`src/rtl/z_stream_monitor.sv`:
```
// z_stream_monitor
// Watches the qualified serial Z stream from the sequentialDemo stage. It detects a fixed
// pattern (overlapping matches allowed) and keeps saturating statistics.
//
// Ports:
//   CLK        clock, all state updates on posedge
//   RST        synchronous active-high reset
//   Z          serial data bit
//   Z_VALID    Z is sampled only when high
//   CLR        synchronous clear, same effect as RST (RST has priority)
//   MATCH      one-cycle pulse, registered, the cycle after the completing sample
//   MATCH_CNT  saturating match count
//   RISE_CNT   saturating count of 0->1 transitions between valid samples
//   RUN_MAX    saturating longest run of consecutive valid ones
//   STATE      00 FILL, 01 RUN, 10 SAT
module z_stream_monitor #(
  parameter int unsigned           PATTERN_W = 4,
  parameter logic [PATTERN_W-1:0]  PATTERN   = 4'b1011,
  parameter int unsigned           CNT_W     = 8
) (
  input  logic             CLK,
  input  logic             RST,
  input  logic             Z,
  input  logic             Z_VALID,
  input  logic             CLR,
  output logic             MATCH,
  output logic [CNT_W-1:0] MATCH_CNT,
  output logic [CNT_W-1:0] RISE_CNT,
  output logic [CNT_W-1:0] RUN_MAX,
  output logic [1:0]       STATE
);

  localparam int unsigned      FillW    = $clog2(PATTERN_W + 1);
  localparam logic [FillW-1:0] FillFull = FillW'(PATTERN_W);
  localparam logic [FillW-1:0] FillLast = FillW'(PATTERN_W - 1);
  localparam logic [CNT_W-1:0] CntMax   = '1;

  typedef enum logic [1:0] {
    StFill = 2'b00,
    StRun  = 2'b01,
    StSat  = 2'b10
  } state_e;

  state_e               state_q, state_d;
  logic [PATTERN_W-1:0] win_q, win_d;
  logic [FillW-1:0]     fill_q, fill_d;
  logic                 match_q, match_d;
  logic [CNT_W-1:0]     match_cnt_q, match_cnt_d;
  logic [CNT_W-1:0]     rise_cnt_q, rise_cnt_d;
  logic [CNT_W-1:0]     run_q, run_d;
  logic [CNT_W-1:0]     run_max_q, run_max_d;
  logic                 prev_q, prev_d;

  always_comb begin
    state_d     = state_q;
    win_d       = win_q;
    fill_d      = fill_q;
    match_d     = 1'b0;
    match_cnt_d = match_cnt_q;
    rise_cnt_d  = rise_cnt_q;
    run_d       = run_q;
    run_max_d   = run_max_q;
    prev_d      = prev_q;

    if (CLR) begin
      state_d     = StFill;
      win_d       = '0;
      fill_d      = '0;
      match_cnt_d = '0;
      rise_cnt_d  = '0;
      run_d       = '0;
      run_max_d   = '0;
      prev_d      = 1'b0;
    end else if (Z_VALID) begin
      win_d = {win_q[PATTERN_W-2:0], Z};
      if (fill_q != FillFull) begin
        fill_d = fill_q + 1'b1;
      end
      // Only a window filled entirely with samples since the last clear may match.
      match_d = (win_d == PATTERN) && (fill_q >= FillLast);
      if (match_d && (match_cnt_q != CntMax)) begin
        match_cnt_d = match_cnt_q + 1'b1;
      end
      if (Z && !prev_q && (rise_cnt_q != CntMax)) begin
        rise_cnt_d = rise_cnt_q + 1'b1;
      end
      prev_d = Z;
      if (Z) begin
        run_d = (run_q == CntMax) ? run_q : run_q + 1'b1;
      end else begin
        run_d = '0;
      end
      if (run_d > run_max_q) begin
        run_max_d = run_d;
      end

      case (state_q)
        StFill: begin
          if (fill_d == FillFull) begin
            state_d = (match_cnt_d == CntMax) ? StSat : StRun;
          end
        end
        StRun: begin
          if (match_cnt_d == CntMax) begin
            state_d = StSat;
          end
        end
        StSat:   state_d = StSat;
        default: state_d = StFill;
      endcase
    end
  end

  always_ff @(posedge CLK) begin
    if (RST) begin
      state_q     <= StFill;
      win_q       <= '0;
      fill_q      <= '0;
      match_q     <= 1'b0;
      match_cnt_q <= '0;
      rise_cnt_q  <= '0;
      run_q       <= '0;
      run_max_q   <= '0;
      prev_q      <= 1'b0;
    end else begin
      state_q     <= state_d;
      win_q       <= win_d;
      fill_q      <= fill_d;
      match_q     <= match_d;
      match_cnt_q <= match_cnt_d;
      rise_cnt_q  <= rise_cnt_d;
      run_q       <= run_d;
      run_max_q   <= run_max_d;
      prev_q      <= prev_d;
    end
  end

  assign MATCH     = match_q;
  assign MATCH_CNT = match_cnt_q;
  assign RISE_CNT  = rise_cnt_q;
  assign RUN_MAX   = run_max_q;
  assign STATE     = state_q;

endmodule

```
`config.mk`:
```
export PLATFORM = asap7
export DESIGN_NAME = z_stream_monitor
export DESIGN_NICKNAME = d
export VERILOG_FILES = /design/src/rtl/z_stream_monitor.sv
export SDC_FILE = /design/constraint.sdc
export NUM_CORES = 1
export LEC_CHECK = 0
export ABC_AREA = 1
export ABC_CLOCK_PERIOD_IN_PS = 270
export BUFFER_PORTS_ARGS = -buffer_cell BUFx2_ASAP7_75t_R
export CORE_UTILIZATION = 59
export CORNER = BC
export DETAILED_ROUTE_END_ITERATION = 7
export GPL_ROUTABILITY_DRIVEN = 1
export HOLD_SLACK_MARGIN = 5.0
export PLACE_DENSITY = 0.9
export SLEW_MARGIN = 20
export SYNTH_ARGS = -nofsm -noshare
export SYNTH_HDL_FRONTEND = slang
export SYNTH_SLANG_ARGS = --single-unit
```
`constraint.sdc`:
```
# times in ps, capacitances in fF
create_clock -name CLK -period 270 [get_ports CLK]
set_input_delay 13.5 -clock CLK [delete_from_list [all_inputs] [get_ports CLK]]
set_output_delay 13.5 -clock CLK [all_outputs]
set_load 0.5 [all_outputs]
```
`asap7_excerpts/config.mk`:
```
# From asap7/config.mk (excerpt)
# The design's config.mk overrides what is set with ?=.
export DONT_USE_CELLS          = *x1p*_ASAP7* *xp*_ASAP7*
export DONT_USE_CELLS          += SDF* ICG*
export MIN_ROUTING_LAYER       ?= M2
export MIN_CLK_ROUTING_LAYER   ?= M4
export MAX_ROUTING_LAYER       ?= M7
```
`asap7_excerpts/tech.lef`:
```
# From asap7/lef/asap7_tech_1x_201209.lef (excerpt)
LAYER M2
  TYPE ROUTING ;
  DIRECTION HORIZONTAL ;
  WIDTH 0.018 ;
  PITCH 0.045 0.036 ;
END M2
LAYER M3
  TYPE ROUTING ;
  DIRECTION VERTICAL ;
  PITCH 0.036 ;
  WIDTH 0.018 ;
END M3
LAYER M4
  TYPE ROUTING ;
  DIRECTION HORIZONTAL ;
  PITCH 0.048 ;
  WIDTH 0.024 ;
END M4
LAYER M5
  TYPE ROUTING ;
  DIRECTION VERTICAL ;
  PITCH 0.048 ;
  WIDTH 0.024 ;
END M5
LAYER M6
  TYPE ROUTING ;
  DIRECTION HORIZONTAL ;
  PITCH 0.064 ;
  WIDTH 0.032 ;
END M6
LAYER M7
  TYPE ROUTING ;
  DIRECTION VERTICAL ;
  PITCH 0.064 ;
  WIDTH 0.032 ;
  TYPE ROUTING ;
  DIRECTION VERTICAL ;
END M7
# From asap7/lef/asap7sc7p5t_28_R_1x_220121a.lef (excerpt)
SITE asap7sc7p5t
  CLASS CORE ;
  SIZE 0.054 BY 0.270 ;
END asap7sc7p5t
```
`asap7_excerpts/setRC.tcl`:
```
# From asap7/setRC.tcl (excerpt)
# kohm/um and fF/um, for estimates until the routed wires are extracted.
set_layer_rc -layer M2 -resistance 4.62311E-02 -capacitance 1.84542E-01
set_layer_rc -layer M3 -resistance 3.63251E-02 -capacitance 1.53955E-01
set_layer_rc -layer M4 -resistance 2.03083E-02 -capacitance 1.89434E-01
set_layer_rc -layer M5 -resistance 1.93005E-02 -capacitance 1.71593E-01
set_layer_rc -layer M6 -resistance 1.18619E-02 -capacitance 1.76146E-01
set_layer_rc -layer M7 -resistance 1.25311E-02 -capacitance 1.47030E-01
set_wire_rc -signal -resistance 3.23151E-02 -capacitance 1.73323E-01
set_wire_rc -clock -resistance 5.13971E-02 -capacitance 1.44549E-01
```
`asap7_excerpts/cells.lib`:
```
/* Excerpt of the cell library that the flow read, with its values unchanged. It holds, for a
   selection of cell families, the type with the most instances after synthesis. Some cells of the
   worst setup path after layout are included. Some of that path's arcs have their delay table, with
   only the index points near the path's slews and loads. Where several tables fit an arc's edges,
   the slowest sets its delay; tables that set no delay on this path are left out. All files have
   the units and conditions of the first. Everything else is left out. */
/* asap7/lib/NLDM/asap7sc7p5t_AO_RVT_FF_nldm_211120.lib.gz */
library (asap7sc7p5t_AO_RVT_FF_nldm_211120) {
  delay_model : table_lookup;
  capacitive_load_unit (1,ff);
  leakage_power_unit : "1pW";
  time_unit : "1ps";
  voltage_unit : "1V";
  nom_temperature : 0;
  nom_voltage : 0.77;
  operating_conditions (PVT_0P77V_0C) {
    process : 1;
    temperature : 0;
    voltage : 0.77;
  }
  lu_table_template (delay_template_7x7_x1) {
    variable_1 : input_net_transition;
    variable_2 : total_output_net_capacitance;
  }
  cell (AOI21x1_ASAP7_75t_R) {
    area : 0.11664;
    leakage_power () {
      value : 80.7926;
    }
    pin (Y) {
      direction : output;
      function : "(!A1 * !B) + (!A2 * !B)";
      timing () {
        related_pin : "B";
        timing_sense : negative_unate;
        timing_type : combinational;
        when : "(A1 * !A2)";
        cell_rise (delay_template_7x7_x1) {
          index_1 ("20, 40, 80");
          index_2 ("1.44, 2.88, 5.76");
          values ( \
            "13.8547, 17.8818, 25.2913", \
            "17.8209, 23.0963, 31.6689", \
            "23.0274, 29.9133, 41.2563" \
          );
        }
      }
    }
    pin (A1) {
      direction : input;
      capacitance : 1.23979;
      rise_capacitance : 1.22328;
      fall_capacitance : 1.23979;
    }
    pin (A2) {
      direction : input;
      capacitance : 1.08977;
      rise_capacitance : 1.08884;
      fall_capacitance : 1.08977;
    }
    pin (B) {
      direction : input;
      capacitance : 1.24162;
      rise_capacitance : 1.24162;
      fall_capacitance : 1.23913;
    }
  }
}
/* asap7/lib/NLDM/asap7sc7p5t_INVBUF_RVT_FF_nldm_220122.lib.gz */
library (asap7sc7p5t_INVBUF_RVT_FF_nldm_211120) {
  lu_table_template (delay_template_7x7_x1) {
    variable_1 : input_net_transition;
    variable_2 : total_output_net_capacitance;
  }
  cell (BUFx6f_ASAP7_75t_R) {
    area : 0.1458;
    pin (Y) {
      direction : output;
      function : "A";
      timing () {
        related_pin : "A";
        timing_sense : positive_unate;
        timing_type : combinational;
        cell_fall (delay_template_7x7_x1) {
          index_1 ("5, 10, 20");
          index_2 ("11.52, 23.04");
          values ( \
            "16.0337, 20.8956", \
            "17.745, 22.5971", \
            "20.795, 25.6444" \
          );
        }
      }
    }
    pin (A) {
      direction : input;
      capacitance : 1.33316;
      rise_capacitance : 1.33316;
      fall_capacitance : 1.32962;
    }
  }
  cell (INVx1_ASAP7_75t_R) {
    area : 0.04374;
    leakage_power () {
      value : 32.6162;
    }
    pin (Y) {
      direction : output;
      function : "!A";
    }
    pin (A) {
      direction : input;
      capacitance : 0.683716;
      rise_capacitance : 0.683678;
      fall_capacitance : 0.683716;
    }
  }
}
/* asap7/lib/NLDM/asap7sc7p5t_OA_RVT_FF_nldm_211120.lib.gz */
library (asap7sc7p5t_OA_RVT_FF_nldm_211120) {
  lu_table_template (delay_template_7x7_x1) {
    variable_1 : input_net_transition;
    variable_2 : total_output_net_capacitance;
  }
  cell (OAI21x1_ASAP7_75t_R) {
    area : 0.11664;
    pin (Y) {
      direction : output;
      function : "(!A1 * !A2) + (!B)";
      timing () {
        related_pin : "A1";
        timing_sense : negative_unate;
        timing_type : combinational;
        cell_fall (delay_template_7x7_x1) {
          index_1 ("10, 20");
          index_2 ("0.72, 1.44");
          values ( \
            "6.50992, 8.20331", \
            "7.56468, 9.48916" \
          );
        }
      }
    }
    pin (A1) {
      direction : input;
      capacitance : 1.23921;
      rise_capacitance : 1.23921;
      fall_capacitance : 1.22492;
    }
    pin (A2) {
      direction : input;
      capacitance : 1.07892;
      rise_capacitance : 1.07761;
      fall_capacitance : 1.07892;
    }
    pin (B) {
      direction : input;
      capacitance : 1.37889;
      rise_capacitance : 1.37827;
      fall_capacitance : 1.37889;
    }
  }
}
/* asap7/lib/NLDM/asap7sc7p5t_SIMPLE_RVT_FF_nldm_211120.lib.gz */
library (asap7sc7p5t_SIMPLE_RVT_FF_nldm_250407) {
  lu_table_template (delay_template_7x7) {
    variable_1 : input_net_transition;
    variable_2 : total_output_net_capacitance;
  }
  cell (NAND2x1_ASAP7_75t_R) {
    area : 0.08748;
    cell_leakage_power : 73.0228;
    leakage_power () {
      value : 73.0228;
    }
    pin (Y) {
      direction : output;
      function : "(!A) + (!B)";
    }
    pin (A) {
      direction : input;
      capacitance : 1.07898;
      rise_capacitance : 1.07898;
      fall_capacitance : 1.04531;
    }
    pin (B) {
      direction : input;
      capacitance : 1.08055;
      rise_capacitance : 1.07894;
      fall_capacitance : 1.08055;
    }
  }
  cell (NAND3x1_ASAP7_75t_R) {
    area : 0.16038;
    pin (Y) {
      direction : output;
      function : "(!A) + (!B) + (!C)";
      timing () {
        related_pin : "A";
        timing_sense : negative_unate;
        timing_type : combinational;
        cell_fall (delay_template_7x7) {
          index_1 ("10, 20");
          index_2 ("1.44, 2.88");
          values ( \
            "8.26124, 11.1899", \
            "10.0802, 13.7999" \
          );
        }
      }
    }
    pin (A) {
      direction : input;
      capacitance : 1.42068;
      rise_capacitance : 1.41627;
      fall_capacitance : 1.42068;
    }
    pin (B) {
      direction : input;
      capacitance : 1.38196;
      rise_capacitance : 1.38196;
      fall_capacitance : 1.33708;
    }
    pin (C) {
      direction : input;
      capacitance : 1.33341;
      rise_capacitance : 1.33341;
      fall_capacitance : 1.28371;
    }
  }
  cell (NOR2x1_ASAP7_75t_R) {
    area : 0.08748;
    cell_leakage_power : 45.8729;
    leakage_power () {
      value : 45.8729;
    }
    pin (Y) {
      direction : output;
      function : "(!A * !B)";
    }
    pin (A) {
      direction : input;
      capacitance : 1.08944;
      rise_capacitance : 1.05275;
      fall_capacitance : 1.08944;
    }
    pin (B) {
      direction : input;
      capacitance : 1.10419;
      rise_capacitance : 1.10419;
      fall_capacitance : 1.10223;
    }
  }
  cell (NOR2x2_ASAP7_75t_R) {
    area : 0.1458;
    pin (Y) {
      direction : output;
      function : "(!A * !B)";
      timing () {
        related_pin : "A";
        timing_sense : negative_unate;
        timing_type : combinational;
        cell_rise (delay_template_7x7) {
          index_1 ("10, 20");
          index_2 ("2.88, 5.76, 11.52");
          values ( \
            "10.0268, 13.8147, 21.2859", \
            "11.9701, 16.1739, 23.7155" \
          );
        }
      }
    }
    pin (A) {
      direction : input;
      capacitance : 2.10831;
      rise_capacitance : 2.03878;
      fall_capacitance : 2.10831;
    }
    pin (B) {
      direction : input;
      capacitance : 2.22658;
      rise_capacitance : 2.22658;
      fall_capacitance : 2.22236;
    }
  }
}
/* asap7/lib/NLDM/asap7sc7p5t_SEQ_RVT_FF_nldm_220123.lib */
library (asap7sc7p5t_SEQ_RVT_FF_nldm_220123) {
  lu_table_template (delay_template_7x7) {
    variable_1 : input_net_transition;
    variable_2 : total_output_net_capacitance;
  }
  cell (DFFHQNx1_ASAP7_75t_R) {
    area : 0.2916;
    leakage_power () {
      value : 150.698;
    }
    pin (QN) {
      direction : output;
      function : "IQN";
      timing () {
        related_pin : "CLK";
        timing_sense : non_unate;
        timing_type : rising_edge;
        cell_rise (delay_template_7x7) {
          index_1 ("20, 40");
          index_2 ("2.88, 5.76");
          values ( \
            "46.6707, 55.7888", \
            "50.3807, 59.4977" \
          );
        }
      }
    }
    pin (CLK) {
      direction : input;
      capacitance : 0.52201;
      rise_capacitance : 0.517449;
      fall_capacitance : 0.52201;
    }
    pin (D) {
      direction : input;
      capacitance : 0.62135;
      rise_capacitance : 0.62135;
      fall_capacitance : 0.619256;
    }
    ff (IQN,IQNN) {
      clocked_on : "CLK";
      next_state : "!D";
    }
  }
}
```
== Word-level counts from Yosys, hierarchy flattened ==
Index checks and enable logic that the tools add are counted.
Widths: inputs -> output; s select.

* Bits in registers: 42
* Input bits: 5

* Add/subtract/negate cells: 4
* $lt $le $gt $ge: 2
* Equal/unequal tests: 11
* Muxes and demuxes: 14
* Bitwise operators: 1
* Reduce and logical (&&, ||, !) cells: 11

{| class="wikitable"
|+ Operator list
! kind !! count
|-
| $mux 8 || 7
|-
| $add 8x1->8 const B || 3
|-
| $eq 8x8->1 const B || 2
|-
| $ne 8x8->1 const B || 2
|-
| $mux 3 || 3
|-
| $gt 8x8->1 || 1
|-
| $mux 2 || 3
|-
| $pmux 2 s3 || 1
|-
| $eq 4x4->1 const B || 1
|-
| $logic_and 1x1->1 || 4
|-
| $ne 2x2->1 const B || 2
|-
| $reduce_and 2->1 || 2
|-
| $add 3x1->3 const B || 1
|-
| $eq 3x3->1 const B || 1
|-
| $ge 3x2->1 const B || 1
|-
| $ne 3x3->1 const B || 1
|-
| $reduce_and 3->1 || 1
|-
| $reduce_or 3->1 || 1
|-
| $eq 2x1->1 const B || 1
|-
| $eq 2x2->1 const B || 1
|-
| $logic_not 2->1 || 1
|-
| $reduce_or 2->1 || 1
|-
| $logic_not 1->1 || 1
|-
| $not 1->1 || 1
|}

== Longest topological paths before layout ==
* Depth after elaboration: 10
* Depth in mapped cells: 14

== Least setup slack after synthesis ==
No wires, ideal clock.

* Path type: register -> register
* From: register run_q[0]
* To: register run_max_q[0] (netlist: RUN_MAX[0])
* Library setup time: 11.6 ps
* Arrival: 238.0 ps
* Required time: 258.4 ps
* Setup slack: 20.4 ps
* Stages on the path, launching flop included: 14
* Buffers on the path: 1
* Cells stage by stage: DFFHQNx1 > NOR2x2 > NAND2x2 > NOR2x2 > AO21x2 > NAND3x1 > NAND2x2 > NAND2x2 > NOR2x2 > AOI21x1 > BUFx12f > INVx11 > OAI21x1 > AOI21x1

* Cells in the longest elaborated chain, start to end: 7
* Elaborated cells on any way between the ends: 8
* Those cells by class: add/sub: 1; order compare: 1; eq/ne: 1; mux: 4; reduce/logical: 1

{| class="wikitable"
|+ RTL lines
! item !! RTL line !! text
|-
| start: declaration || 50 || <nowiki>logic [CNT_W-1:0] run_q, run_d;</nowiki>
|-
| start signal: assignment || 132 || <nowiki>run_q <= run_d;</nowiki>
|-
| $add 8x1->8 / $eq 8x8->1 (equally long branches) || 89 || <nowiki>run_d = (run_q == CntMax) ? run_q : run_q + 1'b1;</nowiki>
|-
| $mux 8 * || 89 ||
|-
| $mux 8 * || 88 || <nowiki>if (Z) begin</nowiki>
|-
| $mux 8 * || 74 || <nowiki>end else if (Z_VALID) begin</nowiki>
|-
| $mux 8 * || 65 || <nowiki>if (CLR) begin</nowiki>
|-
| $gt 8x8->1 || 93 || <nowiki>if (run_d > run_max_q) begin</nowiki>
|-
| $reduce_and 2->1 (no source line) || n/a ||
|-
| end signal: assignment || 133 || <nowiki>run_max_q <= run_max_d;</nowiki>
|-
| end: declaration || 51 || <nowiki>logic [CNT_W-1:0] run_max_q, run_max_d;</nowiki>
|}

Every way passes the cells marked *; elsewhere a longest branch is shown, timed or not. The select of a mux whose other input is x is not followed.
A chain may end at the register's enable or synchronous reset.

== Final worst setup path ==
* From: register run_q[5]
* To: register run_max_q[2] (netlist: RUN_MAX[2])

Same word-level chain as after synthesis.

== The excerpt's cells in the synthesized netlist ==
{| class="wikitable"
|+ Cells by type
! cell !! count !! total area (um^2)
|-
| INVx1 || 58 || 2.537
|-
| DFFHQNx1 || 41 || 11.956
|-
| NAND2x1 || 36 || 3.149
|-
| AOI21x1 || 29 || 3.383
|-
| NOR2x1 || 25 || 2.187
|-
| OAI21x1 || 21 || 2.449
|-
| NAND3x1 || 17 || 2.726
|-
| NOR2x2 || 5 || 0.729
|-
| other types (22) || 86 || 9.375
|-
| total || 318 || 38.491
|}

== Slew, load and delay along the final worst setup path ==
Extracted parasitics: loads include the wires, and delays are computed at the effective capacitance, not at the whole load.

* Path type: register -> register
* Clock arrival at the launching flip-flop: 41.6 ps

{| class="wikitable"
|+ Arcs
! cell !! arc !! edges !! wire delay to the input (ps) !! slew at the input (ps) !! load (fF) !! arc delay (ps) !! output arrival (ps)
|-
| DFFHQNx1 || CLK -> QN || rise -> rise || 0.0 || 32.0 || 3.53 || 50.9 || 92.4
|-
| NOR2x1 || B -> Y || rise -> fall || 0.3 || 30.2 || 3.56 || 19.5 || 112.2
|-
| NAND2x1 || B -> Y || fall -> rise || 0.2 || 26.2 || 3.80 || 21.4 || 133.8
|-
| NOR2x2 || B -> Y || rise -> fall || 0.4 || 29.2 || 4.89 || 16.2 || 150.4
|-
| AOI21x1 || B -> Y || fall -> rise || 0.2 || 20.7 || 2.45 || 16.8 || 167.4
|-
| NOR2x1 || B -> Y || rise -> fall || 0.1 || 21.8 || 3.48 || 17.3 || 184.9
|-
| NAND2x1 || B -> Y || fall -> rise || 0.3 || 27.0 || 2.10 || 16.5 || 201.7
|-
| NAND3x1 || A -> Y || rise -> fall || 0.1 || 19.8 || 2.24 || 12.0 || 213.9
|-
| NOR2x2 || A -> Y || fall -> rise || 0.2 || 17.4 || 3.70 || 12.5 || 226.6
|-
| AOI21x1 || A2 -> Y || rise -> fall || 0.3 || 16.2 || 1.36 || 9.2 || 236.2
|-
| BUFx6f || A -> Y || fall -> fall || 0.1 || 15.7 || 18.19 || 21.6 || 257.9
|-
| INVx11 || A -> Y || fall -> rise || 1.6 || 20.9 || 11.26 || 10.4 || 269.9
|-
| OAI21x1 || A1 -> Y || rise -> fall || 1.0 || 13.2 || 1.32 || 8.3 || 279.1
|-
| AOI21x1 || A1 -> Y || fall -> rise || 0.1 || 17.9 || 0.95 || 9.9 || 289.1
|}

* Arrival: 289.2 ps
* Required time: 298.5 ps
* Setup slack: 9.3 ps

==> results.toml <==
[status]
status = "completed"

[place]
place_ws_ps = 6.832
port_buffers = 31
post_dp_cell_area_sq_um = 41.92
hpwl_microns = 497.5
gp_congestion = 0.5351

[power_and_ir_drop]
p_clk_frac = 0.315
pwr-share-comb = 0.081
p_sw_uw = 110.1
peakVddDrop_mv = 2.203
p_int_uw = 271.9
seqPwrFrac = 0.603
swShare = 0.2881
power.leakage_uw = 0.02730
power_density_mw_per_mm2 = 8915

[timing]
slew_viol_final = 0
setup_viol = 0
layout_min_cycle_time_ps = 260.7
worstMarginPinSlew_ps = 85.64
setup_slack_ps = 9.271
rsz0062_at_grt = "no"
fin_skew_ps = 4.362
hold_viol_final = 0
final.setup.tns_ps = 0
finalCritPeriodShare = 0.9657
fmax_mhz = 3835
slew_headroom = 0.7324

[clock_network]
clock_path_buffers = 2
clockRootBuffer = "BUFx2"
clock_sinks = 41
clock_latency_ps = 42
cts_tree = "done"
htreeDepth = 2
path_clk_slew_ps = 32
cts_buffers = 5
post_cts_resized = 0

[grt]
grt_overflow = 0
grt_usage = 0.08150
grt_pass1_wl_microns = 1077
grt_pass1_vias = 2532
grt_start_max_net_pins = 17

[worst_setup_path]
r2r_setup_slack_ps = 9
slowest_delay_ps = 51
cp_cell_sequence = "NOR2x1 -> NAND2x1 -> NOR2x2 -> AOI21x1 -> NOR2x1 -> NAND2x1 -> NAND3x1 -> NOR2x2 -> AOI21x1 -> BUFx6f -> INVx11 -> OAI21x1 -> AOI21x1"
crit_type = "flop to flop"
critPathMaxFanout = 9
end_kind = "flop"
r2r-end = "RUN_MAX[2]"
worst_ep_arrival_time_ps = 289
critPathLaunchType = "flop"
crit_family = "simple AND/OR/NAND/NOR gates"
crit_path_top_delay_cell = "DFFHQNx1"
rr_worst_depth = 13
crit_cells = 13
crit_top_cell = "AOI21x1"
path_buf_inv = 2
required_ps = 298
r2r_start = "run_q[5]"

[synthesis]
synth_seq_cells = 41
synth_area_sq_um = 38.49
netlist_instances = 318
async_flop_share = 0
synth_common_cells = "INVx1, DFFHQNx1, NAND2x1, AOI21x1, NOR2x1"
seq_area_frac_synth = 0.3106
synthesis.nets = 323
synth.distinct_cells = 30
synth.area.top_cells = "DFFHQNx1, AOI21x1, NAND2x1"
post-synth-top-count-cell = "INVx1"
ys_warn_count = 1
synth_top_area_frac = 0.3106
postSynthAreaPerCell_sq_um = 0.1210
synth-main-ff-cell = "DFFHQNx1"
synth_area_leader_cell = "DFFHQNx1"

[die]
rows = 29
chipHeight_microns = 10.08
fp.dieW_microns = 10.08
start_util = 0.6110
die_area_sq_um = 101.5
core_area_sq_um = 63.00
ioPinCount = 32

[finish]
final_layout_size_suffix_gt1_frac = 0.2556
design_area_sq_um = 42.85
fin_nets = 360
seq_area_sq_um = 11.96
multi_input_area_sq_um = 22.70
area_delta_synth_final_pct = 11.33
antenna_cells = 0
fill_cells = 303

[route]
vias_per_cell = 6.345
wl_per_cell_microns = 1.512
ant_nets = 0
first_pass_iters = 3
wl_m3_microns = 312
dr_total_vias = 2627
dr_wl_m4_microns = 44
wl_m2_microns = 245
drt_iter0_drc = 30
drcViolationCount = 0
routed_wl_microns = 626

[hold_path]
hold_end = "run_q[1]"
min_from = "Z"
hold_path.class = "input pin to flop"
hold_path_depth = 3

[run]
maxCapViolCount = 0
-- per-layer routing --
| metal | vias up | GRT usage | share of wire |
|---|---|---|---|
| M4 | 26 | 0.02311 | 0.070 |
| M7 | - | 0 | 0 |
| M6 | 0 | 0 | 0 |
| M5 | 0 | 0.02451 | 0.037 |
| M3 | 95 | 0.1682 | 0.50 |
| M2 | 1403 | 0.1786 | 0.39 |
| M1 | 1103 | - | - |
-- layout make-up --
class | count | area share
timing repair buffer | 38 | 0.06941
sequential | 41 | 0.2790
clock buffer | 5 | 0.008506
inverter | 62 | 0.06771
clock inverter | 3 | 0.006125
tap | 58 | 0.03947
multi-input combinational | 207 | 0.5298
-- worst min-delay path: stages --
cell and delay, ps:
BUFx2 12, BUFx3 21, AO32x1 20
-- kinds of logic after synthesis --
group	after synthesis	synth area share
buffers and inverters	70	0.09962
AO/OA/AOI/OAI	89	0.2633
AND/OR/NAND/NOR	114	0.3098
flip-flops	41	0.3106
XOR/XNOR	4	0.01667
-- worst max path at each step --
stage | from | end | slack, ps
detailed placement | run_q[0] | RUN_MAX[2] | 7
CTS | run_q[0] | RUN_MAX[2] | 3
global route | run_q[4] | RUN_MAX[2] | 1
finish | run_q[5] | RUN_MAX[2] | 9
floorplan | run_q[0] | RUN_MAX[0] | 20
global placement | run_q[0] | RUN_MAX[1] | 11
-- sequential cells by signal, summed over array words and instances (netlist names) --
name,cells
MATCH_CNT,8
RISE_CNT,8
RUN_MAX,8
run_q,8
fill_q,3
win_q,3
STATE,2
MATCH,1
-- timing repair --
item | in CTS | in global routing
endpoints found under the setup margin | 0 | 8
hold buffers | 1 | 0
endpoints found under the hold margin | 3 | 0
setup buffers | 0 | 2
-- through the flow --
step / std cells / total power, uW / hold slack (ps) / util
2_1_floorplan: 318 / 268.1 / 31.46 / -
5_1_grt: 414 / 390.8 / 12.46 / 0.6802
3_5_place_dp: 403 / 270.1 / 36.34 / 0.6654
6_report: 414 / 382.0 / 13.44 / 0.6802
4_1_cts: 412 / 382.2 / 13.33 / 0.6765
3_3_place_gp: 403 / 269.9 / 36.21 / 0.6654
-- power by group through the flow --
stage | Sequential, uW | Clock (uW) | Combinational, uW
after global placement | 240 | 0 | 30.3
after floorplan | 239 | 0 | 28.7
after detailed placement | 240 | 0 | 30.6
final | 230 | 121 | 31.0
after CTS | 230 | 121 | 30.9
after global routing | 231 | 128 | 32.2
-- cell usage in the layout (no fill, tap or decap), types with 5 or more instances in the layout --
cell type  synthesis  final
AO21x1            10     10
AOI21x1           29     29
INVx1             58     58
OA21x2            11     11
AND2x2            12     12
NOR2x2             5      5
AND3x1            10     10
OAI21x1           21     21
AO22x1             7      7
NAND2x1           36     36
NAND3x1           17     17
NOR2x1            25     25
DFFHQNx1          41     41
BUFx2              4     37
(Power assumes the default switching activity.)
